### config.mk
export PLATFORM = ihp-sg13g2
export DESIGN_NAME = wwd_output_queue
export DESIGN_NICKNAME = d
export VERILOG_FILES = /design/src/rtl/wwd_output_queue.sv
export SDC_FILE = /design/constraint.sdc
export NUM_CORES = 1
export LEC_CHECK = 0
export BUFFER_PORTS_ARGS = -buffer_cell sg13g2_buf_1
export CAP_MARGIN = 20
export CORE_MARGIN = 25
export CORE_UTILIZATION = 58
export DETAILED_ROUTE_END_ITERATION = 16
export GPL_ROUTABILITY_DRIVEN = 1
export PLACE_DENSITY = 0.92
export SLEW_MARGIN = 25
export SYNTH_ARGS = -nofsm -noshare
export SYNTH_HDL_FRONTEND = slang
export SYNTH_SLANG_ARGS = --single-unit
### constraint.sdc
create_clock -name clk -period 1.4 [get_ports clk]
set_input_delay 0.21 -clock clk [delete_from_list [all_inputs] [get_ports clk]]
set_output_delay 0.21 -clock clk [all_outputs]
set_load 0.1 [all_outputs]
### src/rtl/wwd_output_queue.sv
// Output queue between CPU WWD retirements and the LED/output_port display.
// Buffers WWD results in a circular FIFO and shows them one at a time, timed or stepped.
module wwd_output_queue #(
  parameter int DEPTH       = 4,
  parameter int HOLD_CYCLES = 8
) (
  input  logic                     clk,
  input  logic                     reset_cpu_n,
  input  logic                     wwd_valid,
  input  logic [15:0]              wwd_data,
  input  logic [7:0]               wwd_pc,
  input  logic                     auto_mode,
  input  logic                     step,
  input  logic                     clear_ovf,
  output logic [15:0]              disp_data,
  output logic [7:0]               disp_pc,
  output logic                     disp_valid,
  output logic [$clog2(DEPTH):0]   count,
  output logic                     cpu_stall,
  output logic                     overflow,
  output logic                     state_dbg
);

  localparam int AW = $clog2(DEPTH);
  localparam int CW = AW + 1;
  localparam int TW = $clog2(HOLD_CYCLES);
  localparam logic [TW-1:0] TIMER_LAST = TW'(HOLD_CYCLES - 1);
  localparam logic [CW-1:0] COUNT_FULL = CW'(DEPTH);

  typedef enum logic {
    IDLE = 1'b0,
    SHOW = 1'b1
  } state_t;

  state_t        state, state_nxt;
  logic [TW-1:0] timer, timer_nxt;
  logic [AW-1:0] wr_ptr, rd_ptr;
  logic [23:0]   mem [DEPTH];
  logic          release_now;
  logic          pop;
  logic          push;
  logic          drop;

  // Pop decisions use the pre-edge count, so a same-cycle push into an empty
  // queue is never shown until the following cycle.
  always_comb begin
    state_nxt   = state;
    timer_nxt   = timer;
    release_now = 1'b0;
    pop         = 1'b0;
    case (state)
      IDLE: begin
        if (count != '0) begin
          pop       = 1'b1;
          timer_nxt = '0;
          state_nxt = SHOW;
        end
      end
      SHOW: begin
        // Timer saturates so a long manual hold never wraps into a false auto release.
        if (timer != TIMER_LAST) timer_nxt = timer + TW'(1);
        release_now = auto_mode ? (timer == TIMER_LAST) : step;
        if (release_now) begin
          timer_nxt = '0;
          if (count != '0) pop = 1'b1;
          else             state_nxt = IDLE;
        end
      end
      default: state_nxt = IDLE;
    endcase
  end

  assign push       = wwd_valid && ((count != COUNT_FULL) || pop);
  assign drop       = wwd_valid && !push;
  assign cpu_stall  = (count == COUNT_FULL);
  assign disp_valid = (state == SHOW);
  assign state_dbg  = (state == SHOW);

  always_ff @(posedge clk or negedge reset_cpu_n) begin
    if (!reset_cpu_n) begin
      state     <= IDLE;
      timer     <= '0;
      wr_ptr    <= '0;
      rd_ptr    <= '0;
      count     <= '0;
      disp_data <= '0;
      disp_pc   <= '0;
      overflow  <= 1'b0;
    end else begin
      state <= state_nxt;
      timer <= timer_nxt;
      if (push) wr_ptr <= wr_ptr + AW'(1);
      if (pop) begin
        rd_ptr    <= rd_ptr + AW'(1);
        disp_data <= mem[rd_ptr][23:8];
        disp_pc   <= mem[rd_ptr][7:0];
      end
      case ({push, pop})
        2'b10:   count <= count + CW'(1);
        2'b01:   count <= count - CW'(1);
        default: count <= count;
      endcase
      if (drop)           overflow <= 1'b1;
      else if (clear_ovf) overflow <= 1'b0;
    end
  end

  // Storage is not reset; the pointers/count guarantee only written entries are read.
  always_ff @(posedge clk) begin
    if (push) mem[wr_ptr] <= {wwd_data, wwd_pc};
  end

endmodule

==> impl_metrics.csv, run 1 <==
group,metric,value,unit
timing,tightest_slew,0.446,ns
floorplan,die_height,186,um
setup_path,critical_path.endpoint_type,"flop",
synth,synth_top_cells_by_area,"dfrbpq_1 61%, mux2_1 20%, mux4_1 8.6%",
grt,antenna_found_initial,0,
drt,routed_wl,18.7,mm
timing,setup_viol,0,
timing,hold_viol,0,
setup_path,timing_worst_setup_path_type,"reg2reg",
drt,wl_metal4,412,um
drt,routed_wire_length_per_instance,30.8,um
clock_tree,clock_sink_count,132,
drt,dr.pass1.iters,4,
placement,dp_worst_setup_slack,0.0551,ns
setup_path,path_cells,"nand4_1 > nand3_1 > o21ai_1 > buf_8 > buf_2 > mux2_1",
run_status,status,"finished, violations left",
drt,wl_metal3,7.53,mm
floorplan,floorplan.initialDensity,59.7,%
clock_tree,cts.htree.levels,5,
finish,growth_of_design_area_from_synthesis_to_finish,22.2,%
setup_path,start_kind,"flop",
finish,insertedDiodeCount,0,
setup_path,worst_r2r_startpoint,"timer[0]",
placement,routabilityCongestion,0.506,
synth,synth-seq-area-share,60.7,%
timing,max_freq,760,MHz
finish,multiInputGateArea,3720,um^2
grt,grt_first_pass_wirelength,28.4,mm
power_and_ir_drop,ir_worst_vdd,0.0105,V
grt,first_global_vias,3890,
clock_tree,clock_root_buffer_master,"buf_4",
floorplan,placementRows,35,
setup_path,crit-reg2reg-capture,"mem[1][20]",
setup_path,critPathMaxStageDelay,0.22,ns
timing,worst_clock_skew,0.00927,ns
clock_tree,cts_tree,"done",
timing,timing.hold.ws,0.0224,ns
drt,drt_iter0_drc,217,
finish,final_layout_size_suffix_gt1_share,14.8,%
finish,regArea,6470,um^2
timing,timing.slew.headroom,82.2,%
setup_path,crit_buf_inv,2,
min_path,hold_crit_depth,2,
drt,route.vias.total,3606,
timing,worst_slack,0.0847,ns
job,drv.max_cap_violation_count,0,
floorplan,die-area,34400,um^2
setup_path,critical_path_peak_fanout,6,
power_and_ir_drop,power_leakage,0.417,uW
synth,synth.lib_cells_used.distinct,32,
setup_path,timing.critical_path.slowest_stage_cell,"dfrbpq_1",
timing,tmin_final,1.32,ns
synth,synth_largest_area_cell,"dfrbpq_1",
setup_path,timing.critical_path.required,1.71,ns
clock_tree,cts.path.max_buffers,3,
finish,n_fill_cell,659,
synth,synth_top_cell_area_share,60.7,%
timing,slew_violations,0,
synth,yosysMostFrequentCell,"dfrbpq_1",
drt,drc,0,
synth,synth.top_cells.by_count,"132 x dfrbpq_1, 117 x mux2_1, 24 x mux4_1",
floorplan,die_width,186,um
synth,yosys_warnings,1,
min_path,worstHoldPathType,"in2reg",
min_path,hold-path-endpoint,"mem[2][21]",
timing,fanout_violations,1,
synth,syn_inst,372,
floorplan,top_level_ports,61,
setup_path,critical-path-top-delay-family,"simple AND/OR/NAND/NOR gates",
floorplan,floorplan.tapcells,0,
drt,ant_nets,0,
setup_path,regToRegSetupSlack,0.08,ns
timing,layout_worst_path_cycle_share,93.9,%
drt,vias_per_cell,5.94,
min_path,min_from,"wwd_data[13]",
grt,grt_start_max_net_pins,17,
clock_tree,clk_pin_slew_worst_paths,0.04,ns
placement,count_of_buffers_from_port_buffering,60,
floorplan,core_area,17800,um^2
grt,final_global_route_overflow_total,0,
synth,yosys_most_used_dff,"dfrbpq_1",
run_status,violations,"fanout limit",
clock_tree,cts_made_buffers,49,
finish,finalNetCount,633,
synth,post_synth_instance_area,10700,um^2
synth,synth-seq-cells,132,
setup_path,crit_path_start,"timer[0]",
grt,globalRouteTotalUtil,7.47,%
placement,detailedPlacementHpwl,13.3,mm
synth,syn-mean-instance-area,28.6,um^2
setup_path,critical_path_arrival,1.62,ns
clock_tree,clk_latency,0.43,ns
power_and_ir_drop,cellPowerDensity,1290,nW/um^2
setup_path,worst-r2r-cell-count,6,
drt,metal2_length,10.8,mm
[layout by cell type, fill, tap and decap left out, types with 4 or more instances in the layout]
cell           instances
nand2_1                4
a21oi_1                5
mux4_1                24
xnor2_1                5
mux2_1               117
buf_4                 35
nor2_1                 5
tiehi                 96
o21ai_1               14
dfrbpq_2               4
mux2_2                 5
inv_1                 10
dlygate4sd3_1         10
nand3_1                4
buf_8                 31
buf_1                 78
buf_2                 10
dfrbpq_1             128
[logic make-up (layout without fill, tap and decap cells)]
kind of cell | Yosys count | in the layout | synth area share, %
compound gates | 22 | 22 | 1.99
flops | 132 | 132 | 60.7
other cells | 1 | 96 | 0.0681
buf+inv | 35 | 175 | 4.36
simple gates | 30 | 30 | 2.59
xor+xnor | 6 | 6 | 0.818
mux | 146 | 146 | 29.5
[stage by stage]
stage / area, um^2 / setup TNS (ns) / total power [uW] / std cells / utilization, %
CTS: 12900 / 0 / 16800 / 597 / 72.1
global route: 13000 / -0.0336 / 17400 / 607 / 72.9
finish: 13000 / 0 / 16700 / 607 / 72.9
global placement: 11900 / 0 / 13700 / 540 / 66.9
detailed placement: 11900 / 0 / 14000 / 540 / 66.9
floorplan: 11400 / 0 / 12800 / 467 / -
[layer usage]
layer | vias up | track usage, % | share of wire [%]
Metal2 | 1681 | 20.2 | 58
Metal4 | 0 | 0 | 2.2
Metal1 | 1858 | - | -
Metal3 | 67 | 10.8 | 40
Metal5 | - | 0 | 0
[power breakdown]
| part | switching (uW) | internal [uW] | total (uW) |
|---|---|---|---|
| combinational | 2790 | 2670 | 5460 |
| sequential | 758 | 7730 | 8490 |
| clock | 1080 | 1720 | 2800 |
| total | 4630 | 12100 | 16700 |
[layout make-up]
class / count / area share, %
Clock buffer: 51 / 6.69
Timing Repair Buffer: 113 / 9.13
Clock inverter: 4 / 0.167
Multi-Input combinational cell: 204 / 28.6
Sequential cell: 132 / 49.8
Inverter: 7 / 0.335
Tie cell: 96 / 5.35
[state kept, by name, summed over array words and instances, names as in the netlist]
name	count
wr_ptr	2
disp_valid	1
overflow	1
count	3
disp_data	16
timer	3
rd_ptr	2
disp_pc	8
mem	96
[worst max-delay path by stage]
stage                            end  slack [ns]  depth (start not counted)
after CTS                  cpu_stall       0.003                          4
after global routing      mem[1][20]       -0.01                          6
after detailed placement  mem[3][23]        0.06                          6
final                     mem[1][20]        0.08                          6
after floorplan           mem[3][10]        0.06                          7
after global placement    mem[3][23]        0.09                          6
[what timing repair did]
action	CTS	global route
setup endpoints to repair	1	6
endpoints found under the hold margin	2	14
pin swaps	0	4
gates resized for setup	1	2
hold buffers	2	8
setup buffers	0	2
No activity file was read; power rests on OpenSTA's default activity.
==> run 2: changes to the inputs <==
- ABC_AREA: unset -> 1
- PLACE_DENSITY: 0.92 -> 0.91
==> run 2 against run 1 <==
The flow still finishes with violations (fanout limit); fmax shrank 2.3%; final area increased by 0.47%; final cell count is 43% higher; first-iteration DRC count increased by 110%; highest routed layer is now Metal5.
==> impl_metrics.csv, run 2 <==
group,metric,value,unit
floorplan,floorplan.initialDensity,60.3,%
finish,mostFrequentLayoutCells,"172 x o21ai_1, 128 x dfrbpq_1, 110 x buf_1",
timing,timing.slew.headroom,82.4,%
setup_path,critical_path_arrival,1.62,ns
clock_tree,cts_made_buffers,49,
drt,route.vias.total,5305,
floorplan,die_height,187,um
floorplan,die-area,34900,um^2
clock_tree,clock_root_buffer_master,"buf_4",
finish,final_layout_size_suffix_gt1_share,10.5,%
finish,biggest_registers_after_layout,"mem: 96 flops, disp_data: 16 flops, disp_pc: 8 flops",
power_and_ir_drop,ir_worst_vdd,0.0124,V
clock_tree,cts_tree,"done",
power_and_ir_drop,cellPowerDensity,1240,nW/um^2
finish,growth_of_design_area_from_synthesis_to_finish,20.6,%
drt,drt_iter0_drc,447,
grt,grt_first_pass_wirelength,35.0,mm
drt,ant_nets,0,
finish,n_fill_cell,732,
grt,grt_start_max_net_pins,17,
synth,yosys_warnings,1,
clock_tree,cts.path.max_buffers,3,
clock_tree,clock_sink_count,132,
placement,detailedPlacementHpwl,15.7,mm
timing,worst_clock_skew,0.0111,ns
synth,syn-mean-instance-area,17.4,um^2
synth,synth_top_cells_by_area,"dfrbpq_1 60%, o21ai_1 14%, nand2_1 6.9%",
floorplan,core_area,18000,um^2
timing,fanout_violations,1,
drt,routed_wl,23.0,mm
timing,tightest_slew,0.441,ns
synth,yosysMostFrequentCell,"o21ai_1",
finish,top_register,"mem",
timing,slew_violations,0,
run_status,status,"finished, violations left",
setup_path,start_kind,"flop",
drt,drc,0,
drt,metal2_length,12.1,mm
setup_path,critical_path_peak_fanout,6,
finish,final_cells,867,
finish,insertedDiodeCount,0,
placement,placed_cell_area,12100,um^2
clock_tree,cts.htree.levels,5,
min_path,worstHoldPathType,"in2reg",
drt,wl_metal4,1.97,mm
placement,routabilityCongestion,0.477,
floorplan,floorplan.tapcells,0,
synth,synth.lib_cells_used.distinct,23,
placement,dp.cells,805,
setup_path,critical_path.endpoint_type,"flop",
synth,synth-seq-area-share,59.7,%
timing,hold_viol,0,
timing,tmin_final,1.35,ns
drt,dr.pass1.iters,5,
drt,routed_wire_length_per_instance,26.6,um
setup_path,timing.critical_path.required,1.67,ns
timing,setup_viol,0,
drt,top_layer,"Metal5",
floorplan,die_width,187,um
synth,synth.top_cells.by_count,"172 x o21ai_1, 132 x dfrbpq_1, 103 x nand2_1",
run_status,violations,"fanout limit",
floorplan,placementRows,35,
timing,layout_worst_path_cycle_share,96.1,%
clock_tree,clk_pin_slew_worst_paths,0.04,ns
synth,post_synth_instance_area,10800,um^2
setup_path,timing_worst_setup_path_type,"reg2reg",
clock_tree,clk_latency,0.43,ns
synth,syn_inst,623,
drt,vias_per_cell,6.12,
grt,antenna_found_initial,0,
finish,max_reg_flops,96,
grt,first_global_vias,5178,
job,drv.max_cap_violation_count,0,
drt,wl_metal3,8.93,mm
placement,count_of_buffers_from_port_buffering,60,
power_and_ir_drop,post_layout_power,16200,uW
finish,postLayoutCellArea,13100,um^2
finish,layout_commonest_cell,"o21ai_1",
synth,synth_top_cell_area_share,59.7,%
floorplan,top_level_ports,61,
synth,yosys_most_used_dff,"dfrbpq_1",
grt,globalRouteTotalUtil,8.86,%
finish,finalNetCount,893,
synth,synth-seq-cells,132,
power_and_ir_drop,power_leakage,0.400,uW
grt,final_global_route_overflow_total,0,
timing,max_freq,743,MHz
synth,synth_largest_area_cell,"dfrbpq_1",
-- run 2: cell count changes in the layout (fill, tap and decap cells not counted), sizes merged, moves of 2 or more --
cell,change
a21oi,+23
and2,-2
buf,+30
dlygate4sd3,-8
inv,+57
mux2,-98
mux4,-24
nand2,+104
nand2b,+2
nand4,-2
nor2,+28
o21ai,+158
-- run 2: cell families (layout without fill, tap and decap cells) --
family,count (synthesis),count (layout),synth area share [%]
flops,132,132,59.7
simple gates,153,153,10.7
compound gates,202,202,17.0
other cells,1,96,0.0670
xor+xnor,6,6,0.804
buf+inv,105,254,7.73
mux,24,24,4.02
-- run 2: layout make-up --
class                   instances  area, um^2  area share, %
multi-input cells             385        3530           27.0
clock buffers                  51         871           6.66
flip-flops and latches        132        6470           49.5
clock inverters                 4        21.8          0.167
repair buffers                135        1120           8.61
tie cells                      96         697           5.33
inverters                      64         350           2.68
-- run 2: timing repair --
| action | in CTS | in global routing |
|---|---|---|
| resized for setup | 0 | 9 |
| hold buffers | 1 | 1 |
| endpoints found under the hold margin | 1 | 1 |
| setup endpoints to repair | 0 | 59 |
| setup buffers | 0 | 6 |
-- run 2: where the power goes --
group	total, uW	internal, uW	switching, uW
clock network	2830	1720	1110
logic	5150	1500	3650
registers	8220	7530	693
total	16200	10800	5450
-- run 2: stage by stage --
stage / utilization (%) / setup slack, ns / hold slack, ns / TNS [ns]
floorplan: - / -0.0542 / 0.260 / -4.43
global placement: 67.3 / 0.0995 / 0.271 / 0
detailed placement: 67.3 / -0.0182 / 0.274 / -0.0493
CTS: 72.3 / 0.0114 / 0.00435 / 0
global route: 72.7 / -0.0380 / 0.00242 / -0.0438
finish: 72.7 / 0.0539 / 0.0127 / 0
-- run 2: per-layer routing --
metal / vias up / GRT usage, %
Metal1: 2539 / -
Metal2: 2442 / 23.7
Metal3: 318 / 12.5
Metal4: 6 / 0.677
Metal5: - / 0
-- run 2: final timing paths --
check	to	cells past startpoint	slack, ns	start
max	mem[1][19]	10	0.05	timer[0]
min	mem[1][14]	3	0.01	wwd_data[6]
max reg2reg	mem[1][19]	10	0.05	timer[0]
min reg2reg	count[0]	1	0.29	count[0]
max in group asynchronous	disp_data[15]	3	0.95	reset_cpu_n
min in group asynchronous	count[1]	1	0.06	reset_cpu_n
-- run 2: worst max-delay path, stage by stage, from the launching register on --
cell and delay, ns:
dfrbpq_2 0.21, nand2_2 0.09, nor2b_2 0.08, a21oi_2 0.10
nand2_2 0.06, nand2_2 0.08, nor2_2 0.12, nand2_2 0.09
buf_4 0.11, buf_2 0.10, o21ai_1 0.15
==> run 3: changes to the inputs <==
--- a/config.mk
+++ b/config.mk
@@ -8,5 +8,5 @@
 export ABC_AREA = 1
 export BUFFER_PORTS_ARGS = -buffer_cell sg13g2_buf_1
-export CAP_MARGIN = 20
+export CAP_MARGIN = 25
 export CORE_MARGIN = 25
 export CORE_UTILIZATION = 58
==> constraint.sdc (replaced) <==
create_clock -name clk -period 1.4 [get_ports clk]
set_input_delay 0.07 -clock clk [delete_from_list [all_inputs] [get_ports clk]]
set_output_delay 0.07 -clock clk [all_outputs]
set_load 0.1 [all_outputs]
==> run 3 against run 2 <==
Final area is 3.8% higher; highest routed layer unchanged; the flow still finishes with violations (fanout limit); first-iteration DRC count is 1.1% lower; clock power about the same; via count is 5.6% higher; critical endpoint is now mem[0][6]; flip-flop and latch count unchanged; power increased by 1.1%; largest cell class unchanged; die area unchanged.
==> impl_metrics.csv, run 3 (same netlist as run 2, synthesis figures left out) <==
group,metric,value,unit
finish,n_fill_cell,667,
floorplan,core_area,18000,um^2
placement,count_of_buffers_from_port_buffering,60,
timing,slew_violations,0,
timing,worst_clock_skew,0.0154,ns
grt,final_global_route_overflow_total,0,
floorplan,die_height,187,um
timing,tightest_slew,0.462,ns
setup_path,critPathMaxStageDelay,0.20,ns
clock_tree,cts.path.max_buffers,3,
setup_path,timing.critical_path.required,1.68,ns
placement,detailedPlacementHpwl,15.3,mm
power_and_ir_drop,power_leakage,0.385,uW
placement,placed_cell_area,12000,um^2
floorplan,floorplan.initialDensity,60.3,%
power_and_ir_drop,ir_worst_vdd,0.0184,V
finish,insertedDiodeCount,0,
timing,layout_worst_path_cycle_share,98.1,%
run_status,status,"finished, violations left",
finish,biggest_registers_after_layout,"mem: 96 flops, disp_data: 16 flops, disp_pc: 8 flops",
finish,growth_of_design_area_from_synthesis_to_finish,25.2,%
clock_tree,cts.htree.levels,5,
drt,dr.pass1.iters,5,
drt,drc,0,
setup_path,timing_worst_setup_path_type,"reg2reg",
timing,setup_viol,0,
floorplan,placementRows,35,
grt,first_global_vias,5266,
timing,fanout_violations,1,
grt,antenna_found_initial,0,
timing,timing.slew.headroom,81.6,%
job,drv.max_cap_violation_count,0,
setup_path,crit_buf_inv,2,
grt,grt_first_pass_wirelength,34.9,mm
placement,dp_worst_setup_slack,0.0749,ns
clock_tree,clock_root_buffer_master,"buf_4",
drt,routed_wl,24.9,mm
drt,routed_wire_length_per_instance,27.5,um
setup_path,critical_path_peak_fanout,8,
setup_path,critical_path_arrival,1.66,ns
placement,routabilityCongestion,0.475,
floorplan,die_width,187,um
drt,drt_iter0_drc,442,
power_and_ir_drop,post_layout_power,16400,uW
setup_path,crit_path_frequent_cell,"a21oi_2",
clock_tree,clk_pin_slew_worst_paths,0.04,ns
timing,hold_viol,0,
grt,grt_start_max_net_pins,17,
setup_path,start_kind,"flop",
timing,tmin_final,1.37,ns
finish,postLayoutCellArea,13600,um^2
clock_tree,cts_made_buffers,49,
finish,finalNetCount,931,
power_and_ir_drop,cellPowerDensity,1210,nW/um^2
finish,final_layout_size_suffix_gt1_share,9.73,%
timing,totalNegativeSetupSlack,0,ns
floorplan,top_level_ports,61,
finish,max_reg_flops,96,
timing,worst_slack,0.0262,ns
setup_path,critical_path.endpoint_type,"flop",
clock_tree,clk_latency,0.44,ns
grt,globalRouteTotalUtil,8.69,%
drt,route.vias.total,5604,
drt,vias_per_cell,6.20,
setup_path,path_cells,"nand2_2 > nor2b_2 > a21oi_2 > a21oi_2 > nand3_1 > buf_2 > buf_1 > o21ai_1",
setup_path,timing.critical_path.slowest_stage_cell,"dfrbpq_2",
clock_tree,cts_tree,"done",
finish,mostFrequentLayoutCells,"172 x o21ai_1, 127 x dfrbpq_1, 122 x buf_1",
floorplan,die-area,34900,um^2
finish,top_register,"mem",
floorplan,floorplan.tapcells,0,
setup_path,critical-path-top-delay-family,"compound AO/OA/AOI/OAI gates",
min_path,worstHoldPathType,"in2reg",
timing,max_freq,728,MHz
drt,ant_nets,0,
run_status,violations,"fanout limit",
finish,layout_commonest_cell,"o21ai_1",
clock_tree,clock_sink_count,132,
run 3: layout make-up:
type	count	area, um^2	share of cell area (%)
Inverter	64	350	2.58
Clock buffer	50	864	6.36
Clock inverter	4	21.8	0.160
Multi-Input combinational cell	385	3530	26.0
Sequential cell	132	6480	47.7
Tie cell	96	697	5.13
Timing Repair Buffer	173	1630	12.0
run 3: through the flow:
step / util (%) / instances / hold WS [ns]
5_1_grt: 75.5 / 904 / 0.240
3_3_place_gp: 67.0 / 806 / 0.268
4_1_cts: 74.8 / 891 / 0.245
6_report: 75.5 / 904 / 0.243
3_5_place_dp: 67.0 / 806 / 0.262
2_1_floorplan: - / 718 / 0.167
run 3: final timing paths:
check	from	endpoint	slack [ns]	cells after the start
min in group asynchronous	reset_cpu_n	count[1]	0.32	2
min	wwd_data[7]	mem[1][15]	0.24	4
max in group asynchronous	reset_cpu_n	disp_data[12]	0.59	4
max reg2reg	timer[0]	mem[0][6]	0.03	8
min reg2reg	mem[0][16]	mem[0][16]	0.29	2
max	timer[0]	mem[0][6]	0.03	8
run 3: timing repair:
action	in CTS	in global routing
resized for setup	0	10
hold buffers	31	0
hold endpoints to repair	109	0
setup endpoints to repair	0	66
setup buffers	0	13
run 3: where the power goes:
group / switching [uW] / internal (uW) / total, uW
logic: 3740 / 1560 / 5290
registers: 733 / 7540 / 8270
clock network: 1110 / 1710 / 2820
run 3: worst register-to-register path, stage delays in order (launching register included):
cell and delay [ns]:
dfrbpq_2 0.20, nand2_2 0.07, nor2b_2 0.07, a21oi_2 0.10
a21oi_2 0.13, nand3_1 0.17, buf_2 0.17, buf_1 0.18
o21ai_1 0.14
run 3: metal layers:
metal   up-vias  share of wire (%)  GRT usage [%]  wire length, um
Metal1     2620                  -              -                -
Metal2     2584                 50           23.0            12300
Metal3      390                 39           12.6             9800
Metal4       10                 11          0.326             2690
Metal5        -               0.16              0               41
